<file path="src/rtl/zsdram_fb_client.sv">
// zsdram_fb_client
//   Requester-side client of the SDRAM read/write arbiter. Incoming pixels are
//   buffered in a write FIFO and flushed to SDRAM. The display frame is
//   prefetched into a read FIFO for the TFT pixel pipeline. At most one arbiter
//   request is outstanding. Frame addressing is linear and wraps after
//   BASE_ADDR+FRAME_WORDS-1.
//
//   Optional feature macro: ZSDRAM_FB_UNDERRUN_CNT_EN
//     defined     : oUnderrun_Cnt counts cycles where the display asks for a
//                   pixel while the read FIFO is empty (saturating, cleared by
//                   rst or iFrame_Sync)
//     not defined : oUnderrun_Cnt is tied to zero
//
// Ports
//   clk, rst                 system clock, synchronous active-high reset
//   en                       0 blocks new requests; an outstanding one completes
//   iFrame_Sync              restart both address counters, flush read FIFO
//   iWr_Pix_*/oWr_Pix_Ready  write pixel stream into the write FIFO
//   iRd_Pix_Ready/oRd_Pix_*  display side of the read FIFO (fall-through head)
//   oRd_Req/oRd_Addr         read request to the arbiter
//   iRd_Done/iRd_Data        read completion pulse and returned word
//   oWr_Req/oWr_Addr/oWr_Data write request to the arbiter
//   iWr_Done                 write completion pulse
//   oUnderrun_Cnt            display underrun count
module zsdram_fb_client #(
  parameter int unsigned FRAME_WORDS = 130560,
  parameter logic [23:0] BASE_ADDR   = 24'h0,
  parameter int unsigned FIFO_AW     = 4,
  parameter int unsigned RD_LOW_WM   = 4
) (
  input  logic        clk,
  input  logic        rst,
  input  logic        en,
  input  logic        iFrame_Sync,
  input  logic        iWr_Pix_Valid,
  input  logic [15:0] iWr_Pix_Data,
  output logic        oWr_Pix_Ready,
  input  logic        iRd_Pix_Ready,
  output logic        oRd_Pix_Valid,
  output logic [15:0] oRd_Pix_Data,
  output logic        oRd_Req,
  output logic [23:0] oRd_Addr,
  input  logic        iRd_Done,
  input  logic [15:0] iRd_Data,
  output logic        oWr_Req,
  output logic [23:0] oWr_Addr,
  output logic [15:0] oWr_Data,
  input  logic        iWr_Done,
  output logic [15:0] oUnderrun_Cnt
);

  localparam int unsigned DEPTH = 1 << FIFO_AW;

  typedef logic [FIFO_AW-1:0] ptr_t;
  typedef logic [FIFO_AW:0]   cnt_t;

  localparam cnt_t        L_DEPTH   = cnt_t'(DEPTH);
  localparam cnt_t        L_LOW_WM  = cnt_t'(RD_LOW_WM);
  localparam logic [23:0] LAST_ADDR = 24'(BASE_ADDR + FRAME_WORDS - 1);

  typedef enum logic [1:0] {
    ST_IDLE,
    ST_RD_WAIT,
    ST_WR_WAIT
  } state_t;

  function automatic logic [23:0] f_next_addr(input logic [23:0] a);
    return (a == LAST_ADDR) ? BASE_ADDR : a + 24'd1;
  endfunction

  state_t      r_state, w_state_nxt;
  logic        w_issue_rd, w_issue_wr, w_rd_done, w_wr_done;

  // read FIFO
  logic [15:0] r_rd_mem [DEPTH];
  ptr_t        r_rd_wptr, r_rd_rptr;
  cnt_t        r_rd_cnt;
  logic        w_rd_push, w_rd_pop;

  // write FIFO
  logic [15:0] r_wr_mem [DEPTH];
  ptr_t        r_wr_wptr, r_wr_rptr;
  cnt_t        r_wr_cnt;
  logic        w_wr_push, w_wr_pop;

  // address counters and sync bookkeeping
  logic [23:0] r_rd_addr, r_wr_addr;
  logic        r_rd_discard, r_wr_restart;

  // registered request outputs
  logic        r_rd_req, r_wr_req;
  logic [23:0] r_rd_addr_o, r_wr_addr_o;
  logic [15:0] r_wr_data_o;

  // ---------------------------------------------------------------- FSM
  always_ff @(posedge clk) begin
    if (rst) r_state <= ST_IDLE;
    else     r_state <= w_state_nxt;
  end

  always_comb begin
    w_state_nxt = r_state;
    w_issue_rd  = 1'b0;
    w_issue_wr  = 1'b0;
    w_rd_done   = 1'b0;
    w_wr_done   = 1'b0;
    case (r_state)
      ST_IDLE: begin
        if (en) begin
          // low read level preempts writes; otherwise drain writes, then top up reads
          if (r_rd_cnt <= L_LOW_WM && r_rd_cnt < L_DEPTH) w_issue_rd = 1'b1;
          else if (r_wr_cnt != '0)                        w_issue_wr = 1'b1;
          else if (r_rd_cnt < L_DEPTH)                    w_issue_rd = 1'b1;
          if (w_issue_rd)      w_state_nxt = ST_RD_WAIT;
          else if (w_issue_wr) w_state_nxt = ST_WR_WAIT;
        end
      end
      ST_RD_WAIT: begin
        if (iRd_Done) begin
          w_rd_done   = 1'b1;
          w_state_nxt = ST_IDLE;
        end
      end
      ST_WR_WAIT: begin
        if (iWr_Done) begin
          w_wr_done   = 1'b1;
          w_state_nxt = ST_IDLE;
        end
      end
      default: w_state_nxt = ST_IDLE;
    endcase
  end

  // ---------------------------------------------------------------- read FIFO
  // A word returned for a read that was in flight across a frame sync belongs
  // to the old frame and is dropped.
  assign w_rd_push     = w_rd_done && !r_rd_discard && !iFrame_Sync;
  assign oRd_Pix_Valid = (r_rd_cnt != '0);
  assign w_rd_pop      = iRd_Pix_Ready && oRd_Pix_Valid;

  always_ff @(posedge clk) begin
    if (rst || iFrame_Sync) begin
      r_rd_wptr <= '0;
      r_rd_rptr <= '0;
      r_rd_cnt  <= '0;
    end else begin
      if (w_rd_push) r_rd_wptr <= r_rd_wptr + ptr_t'(1);
      if (w_rd_pop)  r_rd_rptr <= r_rd_rptr + ptr_t'(1);
      case ({w_rd_push, w_rd_pop})
        2'b10:   r_rd_cnt <= r_rd_cnt + cnt_t'(1);
        2'b01:   r_rd_cnt <= r_rd_cnt - cnt_t'(1);
        default: r_rd_cnt <= r_rd_cnt;
      endcase
    end
  end

  always_ff @(posedge clk) begin
    if (w_rd_push) r_rd_mem[r_rd_wptr] <= iRd_Data;
  end

  always_comb begin
    oRd_Pix_Data = '0;
    if (oRd_Pix_Valid) oRd_Pix_Data = r_rd_mem[r_rd_rptr];
  end

  // ---------------------------------------------------------------- write FIFO
  assign oWr_Pix_Ready = (r_wr_cnt != L_DEPTH);
  assign w_wr_push     = iWr_Pix_Valid && oWr_Pix_Ready;
  assign w_wr_pop      = w_wr_done;

  always_ff @(posedge clk) begin
    if (rst) begin
      r_wr_wptr <= '0;
      r_wr_rptr <= '0;
      r_wr_cnt  <= '0;
    end else begin
      if (w_wr_push) r_wr_wptr <= r_wr_wptr + ptr_t'(1);
      if (w_wr_pop)  r_wr_rptr <= r_wr_rptr + ptr_t'(1);
      case ({w_wr_push, w_wr_pop})
        2'b10:   r_wr_cnt <= r_wr_cnt + cnt_t'(1);
        2'b01:   r_wr_cnt <= r_wr_cnt - cnt_t'(1);
        default: r_wr_cnt <= r_wr_cnt;
      endcase
    end
  end

  always_ff @(posedge clk) begin
    if (w_wr_push) r_wr_mem[r_wr_wptr] <= iWr_Pix_Data;
  end

  // ---------------------------------------------------------------- addresses
  // The request address is latched at issue, so a sync during a wait can move
  // the counters without disturbing the address the arbiter is working on.
  // The discard/restart flags remember such a sync until the matching Done.
  always_ff @(posedge clk) begin
    if (rst) begin
      r_rd_addr    <= BASE_ADDR;
      r_wr_addr    <= BASE_ADDR;
      r_rd_discard <= 1'b0;
      r_wr_restart <= 1'b0;
    end else begin
      if (iFrame_Sync)    r_rd_addr <= BASE_ADDR;
      else if (w_rd_push) r_rd_addr <= f_next_addr(r_rd_addr);

      if (iFrame_Sync)                     r_wr_addr <= BASE_ADDR;
      else if (w_wr_done && !r_wr_restart) r_wr_addr <= f_next_addr(r_wr_addr);

      r_rd_discard <= (r_state == ST_RD_WAIT) && !iRd_Done && (r_rd_discard || iFrame_Sync);
      r_wr_restart <= (r_state == ST_WR_WAIT) && !iWr_Done && (r_wr_restart || iFrame_Sync);
    end
  end

  // ---------------------------------------------------------------- requests
  always_ff @(posedge clk) begin
    if (rst) begin
      r_rd_req    <= 1'b0;
      r_wr_req    <= 1'b0;
      r_rd_addr_o <= '0;
      r_wr_addr_o <= '0;
      r_wr_data_o <= '0;
    end else begin
      if (w_issue_rd) begin
        r_rd_req    <= 1'b1;
        r_rd_addr_o <= iFrame_Sync ? BASE_ADDR : r_rd_addr;
      end else if (w_rd_done) begin
        r_rd_req    <= 1'b0;
      end

      if (w_issue_wr) begin
        r_wr_req    <= 1'b1;
        r_wr_addr_o <= iFrame_Sync ? BASE_ADDR : r_wr_addr;
        r_wr_data_o <= r_wr_mem[r_wr_rptr];
      end else if (w_wr_done) begin
        r_wr_req    <= 1'b0;
      end
    end
  end

  assign oRd_Req  = r_rd_req;
  assign oRd_Addr = r_rd_addr_o;
  assign oWr_Req  = r_wr_req;
  assign oWr_Addr = r_wr_addr_o;
  assign oWr_Data = r_wr_data_o;

  // ---------------------------------------------------------------- underrun
`ifdef ZSDRAM_FB_UNDERRUN_CNT_EN
  logic [15:0] r_underrun_cnt;

  always_ff @(posedge clk) begin
    if (rst || iFrame_Sync)
      r_underrun_cnt <= '0;
    else if (iRd_Pix_Ready && !oRd_Pix_Valid && r_underrun_cnt != '1)
      r_underrun_cnt <= r_underrun_cnt + 16'd1;
  end

  assign oUnderrun_Cnt = r_underrun_cnt;
`else
  assign oUnderrun_Cnt = '0;
`endif

endmodule

</file>
<file path="config.mk">
export PLATFORM = ihp-sg13g2
export DESIGN_NAME = zsdram_fb_client
export DESIGN_NICKNAME = d
export VERILOG_FILES = /design/src/rtl/zsdram_fb_client.sv
export SDC_FILE = /design/constraint.sdc
export NUM_CORES = 1
export LEC_CHECK = 0
export BUFFER_PORTS_ARGS = -buffer_cell sg13g2_buf_2
export CAP_MARGIN = 0
export CORE_MARGIN = 22
export CORE_UTILIZATION = 45
export CTS_CLUSTER_DIAMETER = 40
export DETAILED_ROUTE_END_ITERATION = 8
export GPL_ROUTABILITY_DRIVEN = 0
export MAX_ROUTING_LAYER = Metal4
export PLACE_DENSITY = 0.72
export SETUP_SLACK_MARGIN = 0.4
export SYNTH_ARGS = -nofsm -noshare
export SYNTH_HDL_FRONTEND = slang
export SYNTH_SLANG_ARGS = --single-unit
</file>
<file path="constraint.sdc">
create_clock -name clk -period 1.76 [get_ports clk]
set_input_delay 0.176 -clock clk [delete_from_list [all_inputs] [get_ports clk]]
set_output_delay 0.176 -clock clk [all_outputs]
set_load 0.02 [all_outputs]
</file>
=== After elaboration in Yosys (flattened, before gate mapping) ===
Memories as Yosys holds them, arrays and structs flattened. A register that Yosys moved wholly into a read port is not among the register bits.
Cells that the tools add are included.

* Register bits: 128
* RAM bits: 512
* Output and inout port bits: 100
* Word-level logic and storage cells: 109
* Memories kept: 2

{| class="wikitable"
|+ Memories
! memory !! depth !! bits a word !! rd ports !! clocked after memory_dff !! write ports !! line !! source
|-
| r_rd_mem || 16 || 16 || 1 || 1 || 1 || 75 || <nowiki>logic [15:0] r_rd_mem [DEPTH];</nowiki>
|-
| r_wr_mem || 16 || 16 || 1 || 1 || 1 || 81 || <nowiki>logic [15:0] r_wr_mem [DEPTH];</nowiki>
|}

* $add $sub $neg: 10
* Magnitude comparators: 2
* Eq/ne operators: 13
* Mux-type cells: 40
* Reduce and logical (&&, ||, !) cells: 27

{| class="wikitable"
|+ Operator list
! cell !! count
|-
| 24-bit two-way mux || 4
|-
| 24-bit by 1-bit adder with 24-bit output (second input constant) || 2
|-
| 24-bit by 17-bit equality test with 1-bit output (second input constant) || 2
|-
| 1-bit two-way mux || 25
|-
| 5-bit one-hot mux with 2 select lines || 2
|-
| 4-bit by 1-bit adder with 4-bit output (second input constant) || 4
|-
| 16-bit two-way mux || 1
|-
| 5-bit by 1-bit adder with 5-bit output (second input constant) || 2
|-
| 1-bit logical AND || 10
|-
| 2-bit two-way mux || 5
|-
| 5-bit nonzero test || 2
|-
| 5-bit by 1-bit subtractor with 5-bit output (second input constant) || 2
|-
| 4-bit two-way mux || 2
|-
| 2-bit nonzero test || 4
|-
| 2-bit by 1-bit equality test with 1-bit output (second input constant) || 3
|-
| 2-bit equality test (second input constant) || 3
|-
| 2-bit != test (second input constant) || 3
|-
| 2-bit one-hot mux with 3 select lines || 1
|-
| 5-bit by 3-bit less-or-equal comparator with 1-bit output (second input constant) || 1
|-
| 1-bit logical NOT || 5
|-
| 5-bit < comparator (second input constant) || 1
|-
| 5-bit != test (second input constant) || 1
|-
| 4-bit AND reduction || 1
|-
| 1-bit logical OR || 3
|-
| 3 further kinds || 3
|}

=== Logic depth before layout (Yosys ltp) ===
* Depth after elaboration: 9
* Depth in mapped cells: 10
* Mapped depth without buffers: 5

=== Least setup slack after synthesis ===
No wires, ideal clock.

* Path kind: reg2out
* Start: register with a tool-made name
* End: output oRd_Pix_Data[0]
* Arrival time: 1295 ps
* Data required time: 1584 ps
* Path slack: 289 ps
* Stages on the path, launching flop included: 6
* Path through: dfrbpq_1 -> buf_1 -> buf_1 -> mux4_1 -> mux4_1 -> and2_1

{| class="wikitable"
|+ RTL lines
! what !! line !! source
|-
| end, declared || 40 || <nowiki>output logic [15:0] oRd_Pix_Data,</nowiki>
|}

==> results <==
- The endpoint of the worst register-to-register path is r_wr_mem[11][6].
- By area the synthesized netlist is led by dfrbpq_1, mux2_1, mux4_1, buf_1, a21oi_1.
- The number of placed instances, taps included, is 3079.
- The top flip-flop cell by instance count after synthesis is dfrbpq_1.
- The net count of the finished layout is 3520.
- The number of max-fanout violations in the final report came to 1.
- The count of TritonRoute iterations in the first routing pass is 5.
- The average instance in the mapped netlist occupies approximately 24 um2.
- For this block, the via count after detailed routing is about 20000.
- The maximum resistive drop on vdd is approximately 11 mV.
- Once layout is done, the placed cells without fillers occupy 0.0773 mm2.
- Counting cells, the worst reg-to-reg path comes to 12.
- In the synthesized netlist, the cells that appear most often are dfrbpq_1, mux2_1, buf_1, mux4_1, a21oi_1.
- The worst clock skew on the final layout is approximately 27 ps.
- The worst min-delay path category is primary input to register.
- The global-route track usage on Metal4 is 0.00204.
- The aggregate routed wire length is roughly 110000 um.
- The reg-to-reg critical path startpoint is r_wr_cnt[1].
- Setup repair after global routing could not meet its margin everywhere.
- The checks that failed: fanout limit.
- The portion of the clock cycle consumed by the worst path in the final layout is 0.944.
- The number of top-level design ports is 140.
- Entering global routing, the biggest net connects 17 pins.
- The total congestion overflow is 0.
- The region available for standard cell placement spans 0.125 mm2.
- The post-synthesis instance area is 0.0565 mm2.
- The data required time of the critical path is around 1600 ps.
- In the global route stage, Metal2 resource usage came out at 0.213.
- The via count of the first global-routing pass was 22000.
- The worst reg-to-reg setup slack is between 150 and 200 ps.
- The global-route Metal3 utilization is 0.149.
- The number of sinks handled by clock tree synthesis is 660.
- The routed length on Metal2 is between 60000 and 70000 um.
- The number of violations reported at the end of detailed-routing iteration 0 is just over 1000.
- The width of the die is between 300 and 400 um.
- The cell area after placement is around 0.062 mm2.
- The minimum period implied by the final worst setup slack is about 1700 ps.
- The initial antenna violation count is 0.
- The length of routed Metal4 wiring is approximately 2400 um.
- Setup violations remaining at the end of the flow were counted as 0.
- After detailed routing, the average wire length per cell comes to between 30 and 40 um.
- The count of filler cells inserted in the layout is 5455.
- The count of maximum capacitance violations is 0.
- The deepest clock path buffer count is 4.
- The die covers 0.159 mm2.
- The count of unique library cells instantiated by Yosys is 36.
- In this run the vertical extent of the chip is 398 um.
- Of the post-synthesis cell area, the dominant cell type holds 0.572.
- The number of instances on the worst hold path is 3.
- Synthesis produced ~2300 cells.
- The layer flagged by global routing as most heavily used is Metal2.
- Along the worst path, the maximum fanout reaches 8.
- The worst pin sits at a relative slew slack of 0.868.
- The remaining number of nets flagged by the antenna check after routing is 0.
- The number of max-slew violations in the final report is 0.
- The worst setup path is launched from a register.
- Summed over all cells, the static leakage comes to ~3700 nW.
- From synthesis to final layout, the design area changed by 36.8%.
- The clock slew at the register clock pins of the worst setup and hold paths is about 20 ps.
- For this run, the top clock speed supported by timing is around 0.6 GHz.
- The floorplan has 93 rows.
- The total DRC errors in the routed layout is 0.
- The final worst hold slack is 90.6 ps.
- The initial core utilization is 0.454.
- The later-pin clock latency in the skew report is between 400 and 500 ps.
- Power spread over the standard cell area amounts to between 500 and 600 mW/mm2.
- The per-cell via count in the routed design is a little under 6.
- The first global-routing pass estimated around 170000 um of wire.
- The master cell of the clock root buffer is buf_16.
- The post-detailed-placement half-perimeter wirelength is 78700 um.
- The flow ran to the end, but the final reports show violations.
- The total of flip-flops plus latches after synthesis is 660.
- The count of antenna diodes in the layout is 0.
- The endpoint type of the worst setup path is an output pin.
- The finished layout holds between 3000 and 4000 standard cells, fillers aside.
- The share of final-layout standard cells stronger than drive strength 1 is 0.206.
- The final hold violation count is 0.
- The count of buffers added on input and output ports is between 100 and 150.
- At the worst endpoint, the arrival time is around 1500 ps.
- The overall routing resource usage is 0.123.
- For this floorplan the total number of well-tap instances is 0.
- TritonCTS built the clock tree.
- At the pin with the least slew margin, the transition time is 332 ps.
- The category of the most critical setup path is register to output pin.
- For this run, the number of Yosys warnings is 1.
- For this run, the register share of the synthesized area comes to 0.572.
- The TritonCTS buffer count is 175.
- The endpoint of the most critical setup path is oRd_Pix_Data[11].
- Summed over all instances, the cell type with the most area after synthesis is dfrbpq_1.
- CTS built an H-tree with a depth of 5.
- The detailed-routed wire length on Metal3 is between 50000 and 60000 um.
- dfrbpq_1 is the most common cell in the netlist.
==> worst min-delay path by stage <==
stage | startpoint | to
2_1_floorplan | iRd_Done | r_rd_discard
3_3_place_gp | oWr_Addr[15] | oWr_Addr[15]
3_5_place_dp | oWr_Addr[14] | oWr_Addr[14]
4_1_cts | en | r_state[0]
5_1_grt | rst | oWr_Addr[21]
6_report | iFrame_Sync | oRd_Addr[23]
==> where the power goes <==
part	switching, mW	internal [mW]
clock	6.01	15.8
combinational	0.755	0.962
sequential	0.266	21.3
==> what timing repair did <==
action / in CTS / in global routing
setup buffers: 87 / 112
resized for setup: 227 / 301
endpoints found under the hold margin: 56 / 0
endpoints found under the setup margin: 597 / 513
cloned: 0 / 0
pin swaps: 38 / 69
hold buffers: 25 / 0
==> cells in the final DEF, fill, tap and decap left out, types with 22 or more instances in the layout <==
cell type,synthesis,final
a21oi_1,93,63
a21oi_2,0,30
a22oi_1,35,35
and2_1,30,22
buf_1,207,235
buf_16,0,224
buf_2,63,168
buf_4,34,38
buf_8,7,144
dfrbpq_1,660,644
dlygate4sd3_1,0,25
inv_1,24,49
inv_2,0,28
mux2_1,518,518
mux4_1,142,142
nand2_1,91,55
nand2_2,0,36
nand2b_1,31,31
nand3_1,25,25
nand3b_1,54,54
nand4_1,28,28
nor2_1,80,77
o21ai_1,26,26
tiehi,1,660
xnor2_1,25,25
xor2_1,25,25
==> final cells by class <==
type                    count  area, um2  share of cell area
flip-flops and latches    660      32400               0.419
multi-input cells        1310      21700               0.281
repair buffers            633       9110               0.118
clock buffers             201       8640               0.112
tie cells                 676       4910              0.0635
clock inverters            59        403             0.00521
inverters                  24        132             0.00171
==> per-layer routing <==
metal	share of wire	up-vias
Metal1	-	10700
Metal2	0.53	9569
Metal4	0.021	0
Metal5	0	-
Metal3	0.45	374
==> registers in the layout, indices dropped and copies added, names as in the netlist, named ones only <==
name          flops
oWr_Addr         24
oRd_Req           1
r_state           2
r_wr_rptr         4
r_wr_addr        24
r_rd_cnt          5
r_wr_wptr         4
r_wr_mem        256
r_wr_restart      1
r_rd_discard      1
oWr_Data         16
r_rd_mem        256
oWr_Req           1
oRd_Addr         24
r_rd_addr        24
r_rd_rptr         4
r_wr_cnt          5
r_rd_wptr         4
==> cell families (layout without fill, tap and decap cells) <==
group / count (synthesis) / in the layout / synth area share
AOI/OAI and AO/OA: 175 / 175 / 0.0306
xor gates and xnor gates: 50 / 50 / 0.0128
buffers and inverters: 335 / 917 / 0.0507
DFF: 660 / 660 / 0.572
muxes: 660 / 660 / 0.262
other: 2 / 676 / 0.000257
and+or+nand+nor: 425 / 425 / 0.0714
==> worst max-delay path, stage by stage (launching register included) <==
cell and delay (ps):
dfrbpq_2 210, buf_16 100, buf_2 80, buf_8 70
mux4_1 220, mux2_1 120, nand2_1 40, o21ai_1 50
and2_2 120, buf_8 80
==> per-stage QoR <==
step	util	setup TNS, ps	worst slack [ps]	power (mW)
global route	0.621	-7.75	-7.75	46.1
finish	0.621	0	98.7	45.1
detailed placement	0.500	0	46.1	23.1
global placement	0.500	0	86.7	23.0
CTS	0.592	0	30.6	45.0
floorplan	-	0	402	22.7
(Power assumes the default switching activity.)
